[config.mk]
export PLATFORM = asap7
export DESIGN_NAME = multicycle_control_unit
export DESIGN_NICKNAME = d
export VERILOG_FILES = /design/src/rtl/multicycle_control_unit.sv
export SDC_FILE = /design/constraint.sdc
export NUM_CORES = 1
export LEC_CHECK = 0
export BUFFER_PORTS_ARGS = -buffer_cell BUFx2_ASAP7_75t_R
export CORE_MARGIN = 1.5
export CORE_UTILIZATION = 45
export CORNER = TC
export CTS_BUF_LIST = BUFx2_ASAP7_75t_R
export DETAILED_ROUTE_END_ITERATION = 8
export PLACE_DENSITY = 0.81
export RECOVER_POWER = 25
export SLEW_MARGIN = 20
export SYNTH_ARGS = -nofsm -noshare
export SYNTH_HDL_FRONTEND = slang
export SYNTH_SLANG_ARGS = --single-unit
[constraint.sdc]
# times in ps, capacitances in fF
create_clock -name clk -period 370 [get_ports clk]
set_input_delay 74 -clock clk [delete_from_list [all_inputs] [get_ports clk]]
set_output_delay 74 -clock clk [all_outputs]
set_load 2 [all_outputs]
[src/rtl/multicycle_control_unit.sv]
// multicycle_control_unit
// Moore-style control FSM for a multi-cycle RISC-V datapath. Each instruction
// is sequenced over 3-5 cycles so one memory port and one ALU can be shared
// between fetch, address generation and execute.
//
// Ports:
//   clk, reset        clock; synchronous active-high reset
//   mem_ready         memory completes the current access this cycle
//   Zero              ALU zero flag from the datapath
//   op/funct3/funct7_5  instruction register fields
//   PCWrite, AdrSrc, MemWrite, IRWrite, ResultSrc, ALUSrcA, ALUSrcB,
//   ImmSrc, RegWrite, ALUControl     datapath mux selects and enables
//   InputSRC, OutputSRC              memory-mapped I/O bus controls
//   IllegalInstr      sticky trap indicator (cleared only by reset)
//   debug_state       current FSM state encoding, for observation only
//
// Memory handshake: the FSM presents an access (FETCH, MEMREAD, MEMWRITE) and
// holds every output stable until mem_ready=1 is sampled on a rising edge;
// that edge completes the access and advances the FSM.
module multicycle_control_unit #(
    parameter bit ENABLE_BNE = 1'b1,
    parameter bit ENABLE_JAL = 1'b1,
    parameter bit ENABLE_IO  = 1'b1
) (
    input  logic       clk,
    input  logic       reset,
    input  logic       mem_ready,
    input  logic       Zero,
    input  logic [6:0] op,
    input  logic [2:0] funct3,
    input  logic       funct7_5,
    output logic       PCWrite,
    output logic       AdrSrc,
    output logic       MemWrite,
    output logic       IRWrite,
    output logic [1:0] ResultSrc,
    output logic [1:0] ALUSrcA,
    output logic [1:0] ALUSrcB,
    output logic [1:0] ImmSrc,
    output logic       RegWrite,
    output logic [2:0] ALUControl,
    output logic       InputSRC,
    output logic       OutputSRC,
    output logic       IllegalInstr,
    output logic [3:0] debug_state
);

    typedef enum logic [3:0] {
        FETCH, DECODE, MEMADR, MEMREAD, MEMWB, MEMWRITE, IOREAD, IOWRITE,
        EXECR, EXECI, ALUWB, BRANCH, JAL, TRAP
    } state_t;

    localparam logic [6:0] OP_LOAD   = 7'b0000011;
    localparam logic [6:0] OP_STORE  = 7'b0100011;
    localparam logic [6:0] OP_RTYPE  = 7'b0110011;
    localparam logic [6:0] OP_ITYPE  = 7'b0010011;
    localparam logic [6:0] OP_BRANCH = 7'b1100011;
    localparam logic [6:0] OP_JAL    = 7'b1101111;

    localparam logic [2:0] ALU_ADD = 3'b000;
    localparam logic [2:0] ALU_SUB = 3'b001;
    localparam logic [2:0] ALU_AND = 3'b010;
    localparam logic [2:0] ALU_OR  = 3'b011;
    localparam logic [2:0] ALU_SLT = 3'b101;
    localparam logic [2:0] ALU_SRA = 3'b110;

    // Registered Moore outputs plus the qualifiers the Mealy terms need.
    typedef struct packed {
        logic       adr_src;
        logic       mem_write;
        logic       reg_write;
        logic [1:0] result_src;
        logic [1:0] alu_src_a;
        logic [1:0] alu_src_b;
        logic [2:0] alu_control;
        logic       input_src;
        logic       output_src;
        logic       illegal;
        logic       jal_pc;     // unconditional PC write (JAL)
        logic       fetch;      // IRWrite/PCWrite gated by mem_ready
        logic       branch;     // PCWrite gated by Zero
        logic       bne;        // invert Zero for bne
    } moore_t;

    state_t state;
    state_t next_state;
    moore_t ctl_q;

    function automatic logic [2:0] funct_alu(logic [6:0] o, logic [2:0] f3, logic f75);
        case (f3)
            3'b000:  return (o[5] && f75) ? ALU_SUB : ALU_ADD;
            3'b010:  return ALU_SLT;
            3'b110:  return ALU_OR;
            3'b111:  return ALU_AND;
            3'b101:  return f75 ? ALU_SRA : ALU_ADD;
            default: return ALU_ADD;
        endcase
    endfunction

    function automatic moore_t moore_of(state_t s, logic [6:0] o, logic [2:0] f3, logic f75);
        moore_t m;
        m = '0;
        case (s)
            FETCH:    begin m.alu_src_b = 2'b10; m.result_src = 2'b10; m.fetch = 1'b1; end
            DECODE:   begin m.alu_src_a = 2'b01; m.alu_src_b = 2'b01; end
            MEMADR:   begin m.alu_src_a = 2'b10; m.alu_src_b = 2'b01; end
            MEMREAD:  m.adr_src = 1'b1;
            MEMWB:    begin m.result_src = 2'b01; m.reg_write = 1'b1; end
            MEMWRITE: begin m.adr_src = 1'b1; m.mem_write = 1'b1; end
            IOREAD:   begin m.input_src = 1'b1; m.reg_write = 1'b1; end
            IOWRITE:  m.output_src = 1'b1;
            EXECR:    begin m.alu_src_a = 2'b10; m.alu_control = funct_alu(o, f3, f75); end
            EXECI:    begin
                m.alu_src_a   = 2'b10;
                m.alu_src_b   = 2'b01;
                m.alu_control = funct_alu(o, f3, f75);
            end
            ALUWB:    m.reg_write = 1'b1;
            BRANCH:   begin
                m.alu_src_a   = 2'b10;
                m.alu_control = ALU_SUB;
                m.branch      = 1'b1;
                m.bne         = f3[0];
            end
            JAL:      begin m.alu_src_a = 2'b01; m.alu_src_b = 2'b10; m.jal_pc = 1'b1; end
            TRAP:     m.illegal = 1'b1;
            default:  m = '0;
        endcase
        return m;
    endfunction

    always_comb begin
        next_state = state;
        case (state)
            FETCH:    next_state = mem_ready ? DECODE : FETCH;
            DECODE: begin
                case (op)
                    OP_LOAD:   next_state = (ENABLE_IO && funct3 == 3'b111) ? IOREAD : MEMADR;
                    OP_STORE:  next_state = (ENABLE_IO && funct3 == 3'b111) ? IOWRITE : MEMADR;
                    OP_RTYPE:  next_state = EXECR;
                    OP_ITYPE:  next_state = EXECI;
                    OP_BRANCH: next_state = (funct3 == 3'b000 || (ENABLE_BNE && funct3 == 3'b001))
                                            ? BRANCH : TRAP;
                    OP_JAL:    next_state = ENABLE_JAL ? JAL : TRAP;
                    default:   next_state = TRAP;
                endcase
            end
            // op[5] separates stores (0100011) from loads (0000011).
            MEMADR:   next_state = op[5] ? MEMWRITE : MEMREAD;
            MEMREAD:  next_state = mem_ready ? MEMWB : MEMREAD;
            MEMWRITE: next_state = mem_ready ? FETCH : MEMWRITE;
            EXECR, EXECI, JAL: next_state = ALUWB;
            MEMWB, IOREAD, IOWRITE, ALUWB, BRANCH: next_state = FETCH;
            TRAP:     next_state = TRAP;
            default:  next_state = FETCH;
        endcase
    end

    // Outputs are registered from the state being entered, so each state's
    // Moore outputs are valid for the whole cycle it occupies.
    always_ff @(posedge clk) begin
        if (reset) begin
            state <= FETCH;
            ctl_q <= moore_of(FETCH, op, funct3, funct7_5);
        end else begin
            state <= next_state;
            ctl_q <= moore_of(next_state, op, funct3, funct7_5);
        end
    end

    // Write enables are forced low while reset is held, whatever the state.
    assign PCWrite   = ~reset & (ctl_q.jal_pc | (ctl_q.fetch & mem_ready)
                                 | (ctl_q.branch & (Zero ^ ctl_q.bne)));
    assign IRWrite   = ~reset & ctl_q.fetch & mem_ready;
    assign MemWrite  = ~reset & ctl_q.mem_write;
    assign RegWrite  = ~reset & ctl_q.reg_write;
    assign OutputSRC = ~reset & ctl_q.output_src;

    assign AdrSrc       = ctl_q.adr_src;
    assign ResultSrc    = ctl_q.result_src;
    assign ALUSrcA      = ctl_q.alu_src_a;
    assign ALUSrcB      = ctl_q.alu_src_b;
    assign ALUControl   = ctl_q.alu_control;
    assign InputSRC     = ctl_q.input_src;
    assign IllegalInstr = ctl_q.illegal;
    assign debug_state  = state;

    always_comb begin
        case (op)
            OP_LOAD, OP_ITYPE: ImmSrc = 2'b00;
            OP_STORE:          ImmSrc = 2'b01;
            OP_BRANCH:         ImmSrc = 2'b10;
            OP_JAL:            ImmSrc = 2'b11;
            default:           ImmSrc = 2'b00;
        endcase
    end

endmodule
==> results_dict.tcl, run 1 <==
set metrics [dict create \
    run_status "finished clean" \
    layout.cells.most_common "BUFx2" \
    worst_setup_hold_path_clk_slew_ps 37 \
    timing_worst_slew_pin_value_ps 78.2 \
    worstSetupStartpointType "flip-flop" \
    clockRootBuffer "BUFx2" \
    critPathRequiredTime_ps 403 \
    cts_max_path_buffers 2 \
    cp_max_fo 11 \
    die_width_um 9.27 \
    p_per_area_nw_per_um2 12900 \
    worst_skew_pair.late_latency_ps 47 \
    p_leak_nw 17.5 \
    synth.top_cell.area_share 0.362 \
    timing.clock.skew_ps 4.36 \
    initial_utilization 0.480 \
    finalWorstPathRequiredPeriod_ps 307 \
    die_height_um 9.27 \
    number_of_nets_produced_by_synthesis 165 \
    vias 1274 \
    synth_cell_type_count 31 \
    ctsResizeCount 0 \
    numClockSinks 22 \
    wl_per_cell_um 1.46 \
    synth_top_area_cell "DFFHQNx1" \
    final_util 0.567 \
    setup_repair_after_global_routing_missed_its_margin "false" \
    drt_pre_antenna_iters 2 \
    min-delay-path-class "primary input to flip-flop" \
    hold-worst-slack_ps 42.4 \
    finalInstanceArea_um2 20.9 \
    dieArea_um2 86.0 \
    placement.io_buffers 37 \
    synth_area_per_cell_um2 0.118 \
    grt_pass1_wl_um 539 \
    drt-initial-drc-count 23 \
    syn_inst 150 \
    antenna_left 0 \
    synth.ff_latch_count 22 \
    area_growth_pct 18.0 \
    dp_slack_ps 50.3 \
    endpoint_kind "flip-flop" \
    design_power_total_mw 0.269 \
    post_synth_instance_area_um2 17.7 \
    fmaxAchievable_mhz 3260 \
    gp_routability_congestion 0.504 \
    vias_in_the_first_global_route 1206 \
    power.ir.vdd_worst_mv 3.62 \
    finalHoldViolations 0 \
    grt_use_m3 0.0960 \
    cp_data_arrival_time_ps 340 \
    yosys_warnings 1 \
    drc 0 \
    synth-seq-area-share 0.362 \
    worst_slack_ps 63.0 \
    postSynth.asyncResetShare 0 \
    top_usage_layer "M3" \
    path_class "flip-flop to flip-flop" \
    globalRouteOverflowTotal 0 \
    diodes 0 \
    mostFrequentLayoutCells "BUFx2, INVx1, DFFHQNx1" \
    finalSetupTns_ps 0 \
    coreArea_um2 36.9 \
    cts_inserted_buffers 3 \
    use_m4 0.0141 \
    grt_use_m2 0.0924 \
    post-dp-hpwl_um 280 \
    fin_max_slew_vios 0 \
    maxCapViolCount 0 \
    routed_wirelength_um 325 \
    final-setup-viol-count 0 \
    dpl_cell_area_um2 20.6 \
    drive_above_1_share 0.382 \
    grt_start_max_net_pins 14 \
    rows 22 \
    design.portCount 38 \
    clock_tree_from_tritoncts "built" \
    cts.htree.levels 1 \
    period_share 0.830 \
    postSynth.topFlopCell "DFFHQNx1" \
    leading_cell_types_by_total_area_after_synthesis "DFFHQNx1, AND3x1, INVx1, NOR2x1, AND4x1" \
    num-nets-final 194 \
    avgViaCountPerCell 5.74 \
    global_route.usage.total 0.0471 \
    cts_setup_buffers 0 \
    place.detailed.instances 218 \
    final-instance-count-excl-fill 222 \
    hold_buffers 0 \
    maxSlewHeadroom 0.756 \
]
-- kinds of logic (layout without fill, tap and decap cells) --
kind of cell    after synthesis  after routing  synth area share
buf+inv                      41             69             0.134
xor+xnor                      2              2            0.0181
flops                        22             22             0.362
compound gates               28             28             0.179
simple gates                 57             57             0.307
-- synthesized netlist by cell type, drive strengths merged (2+ instances only) --
cell     n
DFFHQN  22
NAND3    2
OA21     7
OA211    2
AND2     8
OR4      6
NAND2    2
OR3      4
BUF     13
AOI21    6
NOR2    11
AND3    14
AND4     8
INV     28
AO21     7
-- report_power, final --
| group | total (mW) | switching, mW | internal, mW |
|---|---|---|---|
| registers | 0.107 | 0.0116 | 0.0958 |
| clock network | 0.0298 | 0.0207 | 0.00914 |
| logic | 0.132 | 0.0743 | 0.0576 |
-- worst paths after layout --
check / startpoint / to / slack (ps) / cells past startpoint
max: debug_state[3]$_SDFF_PP0_ / ctl_q[16]$_SDFF_PP0_ / 63 / 6
min: funct3[2] / ALUControl[1]$_SDFF_PP0_ / 42 / 2
max reg2reg: debug_state[3]$_SDFF_PP0_ / ctl_q[16]$_SDFF_PP0_ / 63 / 6
min reg2reg: debug_state[0]$_SDFF_PP0_ / ALUSrcA[0]$_SDFF_PP0_ / 99 / 3
-- worst max-delay path: stages, from the launching register on --
cell	delay, ps
DFFHQNx1	83
NAND2x1	36
AO21x1	26
AOI21x1	10
OR4x1	68
OR4x1	55
AOI21x1	14
-- area by class of cell --
cell class                 count  area, um2
sequential                    22       6.42
timing repair buffer          37       2.70
inverter                      28       1.31
fill                         198       16.0
tap                           44       1.28
multi-input combinational     87       8.92
clock buffer                   3      0.219
clock inverter                 1     0.0583
-- state kept, by name, indices dropped and copies added, names as in the netlist --
name	flops
ALUControl	3
ALUSrcA	2
ALUSrcB	2
AdrSrc	1
IllegalInstr	1
InputSRC	1
ResultSrc	1
ctl_q	7
debug_state	4
-- layer usage --
layer | routed length [um] | vias to the layer above
M3 | 156 | 77
M7 | 0 | -
M4 | 29 | 19
M5 | 18 | 0
M2 | 121 | 625
M6 | 0 | 0
M1 | - | 553
Note: power is estimated with default switching activity, not from simulation.
==> inputs of run 2 (changes only) <==
--- a/config.mk
+++ b/config.mk
@@ -5,13 +5,14 @@
 export SDC_FILE = /design/constraint.sdc
 export NUM_CORES = 1
 export LEC_CHECK = 0
+export ABC_AREA = 1
 export BUFFER_PORTS_ARGS = -buffer_cell BUFx2_ASAP7_75t_R
 export CORE_MARGIN = 1.5
 export CORE_UTILIZATION = 45
 export CORNER = TC
 export CTS_BUF_LIST = BUFx2_ASAP7_75t_R
 export DETAILED_ROUTE_END_ITERATION = 8
-export PLACE_DENSITY = 0.81
+export PLACE_DENSITY = 0.82
 export RECOVER_POWER = 25
 export SLEW_MARGIN = 20
 export SYNTH_ARGS = -nofsm -noshare
==> constraint.sdc (replaced) <==
# times in ps, capacitances in fF
create_clock -name clk -period 270 [get_ports clk]
set_input_delay 54 -clock clk [delete_from_list [all_inputs] [get_ports clk]]
set_output_delay 54 -clock clk [all_outputs]
set_load 2 [all_outputs]
==> results_dict.tcl, run 2 <==
set metrics [dict create \
    run_status "finished clean" \
    routed_wirelength_um 385 \
    hold-path-endpoint "ctl_q[0]$_SDFF_PP0_" \
    postSynth.asyncResetShare 0 \
    dieArea_um2 99.4 \
    worst_skew_pair.late_latency_ps 49 \
    synth-seq-area-share 0.293 \
    cp_max_delay_cell "DFFHQNx2" \
    rows 25 \
    drt_pre_antenna_iters 3 \
    largest-register "ctl_q" \
    grt_start_max_net_pins 13 \
    area_growth_pct 29.3 \
    worst-path-buf-inv 2 \
    synth.ff_latch_count 22 \
    cts_inserted_buffers 3 \
    period_share 0.996 \
    regToRegSetupSlack_ps 1 \
    design.portCount 38 \
    initial_utilization 0.469 \
    synth_area_per_cell_um2 0.117 \
    power.ir.vdd_worst_mv 5.28 \
    final-setup-viol-count 0 \
    critPathRequiredTime_ps 304 \
    largest_reg_flops 7 \
    critical_path.reg2reg.endpoint "IllegalInstr$_SDFF_PP0_" \
    finalWorstPathRequiredPeriod_ps 269 \
    synthMostInstantiatedCell "INVx1" \
    path_delay_family "simple AND/OR/NAND/NOR gates" \
    global_route.usage.total 0.0510 \
    timing.critical_path.cells "INVx5, AND4x1, AND2x2, NOR2x1, OAI21x1, BUFx3, AND4x1" \
    dpl_cell_area_um2 27.4 \
    timing.critical_path.slowest_cell_delay_ps 82 \
    min-delay-path-class "primary input to flip-flop" \
    post_synth_instance_area_um2 21.9 \
    post-dp-hpwl_um 351 \
    cts_max_path_buffers 2 \
    vias_in_the_first_global_route 1513 \
    hold_buffers 0 \
    finalInstanceArea_um2 28.3 \
    number_of_nets_produced_by_synthesis 202 \
    min_delay_path_depth 3 \
    synth.top_cell.area_share 0.293 \
    maxSlewHeadroom 0.812 \
    vias 1506 \
    synth_cell_type_count 26 \
    timing_worst_slew_pin_value_ps 60.1 \
    cp_max_fo 6 \
    min-delay-start "funct3[0]" \
    finalHoldViolations 0 \
    cp_data_arrival_time_ps 303 \
    cts.htree.levels 1 \
    finalSetupTns_ps 0 \
    timing.reg2reg.worst_path_depth 7 \
    syn_inst 187 \
    final-instance-count-excl-fill 294 \
    worst_r2r_startpoint "debug_state[1]$_SDFF_PP0_" \
    die_width_um 9.97 \
    cp_common_cell "AND4x1" \
    gp_routability_congestion 0.482 \
    fin_max_slew_vios 0 \
    num-nets-final 260 \
    setup_repair_after_global_routing_missed_its_margin "true" \
    grt_pass1_wl_um 657 \
    endpoint_kind "flip-flop" \
    drive_above_1_share 0.398 \
    fmaxAchievable_mhz 3720 \
    synth_top_area_cell "DFFHQNx1" \
    wl_per_cell_um 1.31 \
    layout.cells.most_common "BUFx2" \
    placement.io_buffers 37 \
    diodes 0 \
    postSynth.topFlopCell "DFFHQNx1" \
    drc 0 \
    p_leak_nw 25.0 \
    synth_common_cells "INVx1, NOR2x1, DFFHQNx1" \
    die_height_um 9.97 \
    maxCapViolCount 0 \
    path_class "flip-flop to flip-flop" \
    yosys_warnings 1 \
    numClockSinks 22 \
    leading_cell_types_by_total_area_after_synthesis "DFFHQNx1, NOR2x1, NAND2x1, INVx1, NAND3x1" \
    worstSetupStartpointType "flip-flop" \
    antenna_left 0 \
    avgViaCountPerCell 5.12 \
    mostFrequentLayoutCells "BUFx2, INVx1, BUFx3" \
    place.detailed.instances 288 \
    worst_setup_hold_path_clk_slew_ps 39 \
    drt-initial-drc-count 4 \
    coreArea_um2 46.7 \
    clockRootBuffer "BUFx2" \
    clock_tree_from_tritoncts "built" \
    globalRouteOverflowTotal 0 \
    p_per_area_nw_per_um2 20100 \
    timing.clock.skew_ps 5.44 \
]
==> run 2: cells by family after synthesis <==
kind of cell	count (synthesis)	synth area share
flip-flops	22	0.293
AO/OA/AOI/OAI	27	0.142
AND/OR/NAND/NOR	83	0.423
buffers and inverters	55	0.142
==> run 2: metrics by stage <==
| stage | setup slack [ps] | hold slack [ps] | utilization | total power [mW] |
|---|---|---|---|---|
| after floorplan | 11.6 | 69.8 | - | 0.416 |
| after global placement | -6.80 | 93.9 | 0.586 | 0.503 |
| after detailed placement | -11.1 | 92.8 | 0.586 | 0.507 |
| after CTS | 0.0596 | 39.2 | 0.597 | 0.550 |
| after global routing | -11.2 | 39.5 | 0.606 | 0.593 |
| final | 1.21 | 40.5 | 0.606 | 0.569 |
==> run 2: worst min-delay path: cells and delay by family <==
family        cells  cell delay [ps]
buf+inv           2               33
simple gates      1               18
==> run 2: layer usage <==
metal	wire length (um)	track usage
M7	0	0
M6	0	0
M5	12	0.0161
M4	28	0.0180
M3	203	0.111
M2	140	0.0998
==> run 2: area by class of cell <==
type	count	area, um2
multi-input combinational	110	12.7
timing repair buffer	66	5.38
inverter	42	2.01
clock inverter	1	0.0583
sequential	22	6.43
clock buffer	3	0.219
fill	260	18.4
tap	50	1.46
==> run 2: power by group <==
part	internal [mW]	total, mW	switching (mW)	leakage (nW)
Clock	0.0125	0.0415	0.0290	0.256
Combinational	0.147	0.366	0.219	19.8
Sequential	0.144	0.161	0.0170	4.93
==> run 2: timing repair <==
action / in CTS / in global routing
pin swaps: 2 / 7
setup buffers: 1 / 1
endpoints found under the setup margin: 10 / 16
gates resized for setup: 1 / 6
==> run 2: worst max path at each step <==
stage,start,endpoint,slack (ps),cells after the start
final,debug_state[1]$_SDFF_PP0_,IllegalInstr$_SDFF_PP0_,1,7
after global routing,debug_state[2]$_SDFF_PP0_,ALUSrcA[1]$_SDFF_PP0_,-11,10
after CTS,debug_state[1]$_SDFF_PP0_,ALUSrcA[1]$_SDFF_PP0_,0.06,9
after detailed placement,op[3],ALUSrcA[1]$_SDFF_PP0_,-11,11
after global placement,op[3],ALUSrcA[1]$_SDFF_PP0_,-7,11
after floorplan,debug_state[0]$_SDFF_PP0_,ALUSrcB[1]$_SDFF_PP1_,12,8
==> inputs of run 3 (changes only) <==
--- a/config.mk
+++ b/config.mk
@@ -6,13 +6,13 @@
 export NUM_CORES = 1
 export LEC_CHECK = 0
 export ABC_AREA = 1
-export BUFFER_PORTS_ARGS = -buffer_cell BUFx2_ASAP7_75t_R
 export CORE_MARGIN = 1.5
 export CORE_UTILIZATION = 45
 export CORNER = TC
 export CTS_BUF_LIST = BUFx2_ASAP7_75t_R
 export DETAILED_ROUTE_END_ITERATION = 8
-export PLACE_DENSITY = 0.82
+export DONT_BUFFER_PORTS = 1
+export PLACE_DENSITY = 0.74
 export RECOVER_POWER = 25
 export SLEW_MARGIN = 20
 export SYNTH_ARGS = -nofsm -noshare
==> results_dict.tcl, run 3 (synthesis results as in run 2) <==
set metrics [dict create \
    path_delay_family "simple AND/OR/NAND/NOR gates" \
    worst-path-buf-inv 4 \
    diodes 0 \
    clock_tree_from_tritoncts "built" \
    globalRouteOverflowTotal 0 \
    avgViaCountPerCell 5.50 \
    fin_max_slew_vios 0 \
    cts_inserted_buffers 3 \
    post-dp-hpwl_um 311 \
    layout.cells.most_common "INVx1" \
    run_status "finished clean" \
    maxCapViolCount 0 \
    area_growth_pct 12.7 \
    clockRootBuffer "BUFx2" \
    drive_above_1_share 0.258 \
    rows 25 \
    seqCellArea_um2 6.42 \
    die_height_um 9.97 \
    design.portCount 38 \
    grt_pass1_wl_um 584 \
    final-setup-viol-count 0 \
    cts_max_path_buffers 2 \
    drt_pre_antenna_iters 2 \
    numClockSinks 22 \
    critPathRequiredTime_ps 306 \
    timing.critical_path.cells "BUFx3, NOR2x1, NAND3x1, BUFx3, NAND3x2, INVx2, NAND2x2, BUFx6f, AND4x1" \
    worst_setup_hold_path_clk_slew_ps 37 \
    initial_utilization 0.469 \
    dieArea_um2 99.4 \
    vias 1363 \
    nFillCells 246 \
    drc 0 \
    global_route.usage.total 0.0458 \
    placement.io_buffers 0 \
    die_width_um 9.97 \
    min-delay-path-class "primary input to flip-flop" \
    largest_reg_flops 7 \
    power.ir.vdd_worst_mv 4.53 \
    timing_worst_slew_pin_value_ps 61.6 \
    drt-initial-drc-count 7 \
    finalHoldViolations 0 \
    setup_repair_after_global_routing_missed_its_margin "true" \
    wl_per_cell_um 1.45 \
    path_class "flip-flop to flip-flop" \
    finalWorstPathRequiredPeriod_ps 269 \
    gp_routability_congestion 0.488 \
    multiInputGateArea_um2 12.6 \
    cts.htree.levels 1 \
    largest-register "ctl_q" \
    p_leak_nw 19.9 \
    p_per_area_nw_per_um2 22300 \
    num-nets-final 214 \
    worst_skew_pair.late_latency_ps 48 \
    routed_wirelength_um 360 \
    cp_data_arrival_time_ps 305 \
    cp_max_fo 5 \
    fmaxAchievable_mhz 3720 \
    endpoint_kind "flip-flop" \
    coreArea_um2 46.7 \
    period_share 0.996 \
    worstSetupStartpointType "flip-flop" \
    design_power_total_mw 0.549 \
    cp_max_delay_cell "DFFHQNx1" \
    mostFrequentLayoutCells "INVx1, NOR2x1, DFFHQNx1" \
    timing.critical_path.slowest_cell_delay_ps 66 \
    vias_in_the_first_global_route 1281 \
    maxSlewHeadroom 0.808 \
    antenna_left 0 \
    grt_start_max_net_pins 13 \
    cp_common_cell "BUFx3" \
    worst_slack_ps 0.985 \
    dp_slack_ps 4.63 \
    timing.clock.skew_ps 4.62 \
]
## run 3: final cells by class
class,instances,area share
Sequential cell,22,0.260
Clock inverter,1,0.00237
Clock buffer,3,0.00887
Tap cell,50,0.0591
Timing Repair Buffer,20,0.0775
Multi-Input combinational cell,110,0.510
Inverter,42,0.0822
## run 3: layer usage
layer	GRT usage	routed length, um	vias up
M5	0.0169	14	0
M6	0	0	0
M2	0.0953	140	707
M4	0.0282	41	14
M3	0.0841	163	56
M1	-	-	586
M7	0	0	-
## run 3: worst paths after layout
kind | cells past startpoint | from | to | slack, ps
hold / removal | 2 | reset | ctl_q[2]$_SDFF_PP1_ | 3
setup / recovery | 9 | debug_state[2]$_SDFF_PP0_ | ctl_q[5]$_SDFF_PP0_ | 1
setup reg to reg | 9 | debug_state[2]$_SDFF_PP0_ | ctl_q[5]$_SDFF_PP0_ | 1
hold reg to reg | 4 | debug_state[1]$_SDFF_PP0_ | ResultSrc[0]$_SDFF_PP0_ | 107
## run 3: repair_timing
action / in CTS / in global routing
setup buffers: 0 / 9
hold buffers: 1 / 0
gates resized for setup: 0 / 5
endpoints found under the hold margin: 5 / 0
setup endpoints to repair: 0 / 13
## run 3: worst reg2reg max path: stages, from the launching register on
cell      delay (ps)
DFFHQNx1          66
BUFx3             26
NOR2x1            18
NAND3x1           19
BUFx3             25
NAND3x2           19
INVx2             12
NAND2x2           20
BUFx6f            22
AND4x1            28
## run 3: metrics by stage
step	cell area, um2	setup TNS (ps)	utilization	instances	hold slack (ps)
5_1_grt	24.7	-58.0	0.528	248	1.62
3_5_place_dp	23.2	0	0.497	234	50.6
2_1_floorplan	21.9	0	-	187	69.8
4_1_cts	23.5	0	0.504	239	4.14
3_3_place_gp	23.2	0	0.497	234	50.9
6_report	24.7	0	0.528	248	3.40
## run 3: report_power, final
part / switching, mW / leakage [nW] / total [mW] / internal (mW)
combinational: 0.207 / 14.8 / 0.349 / 0.142
clock: 0.0289 / 0.256 / 0.0414 / 0.0125
sequential: 0.0143 / 4.88 / 0.158 / 0.144
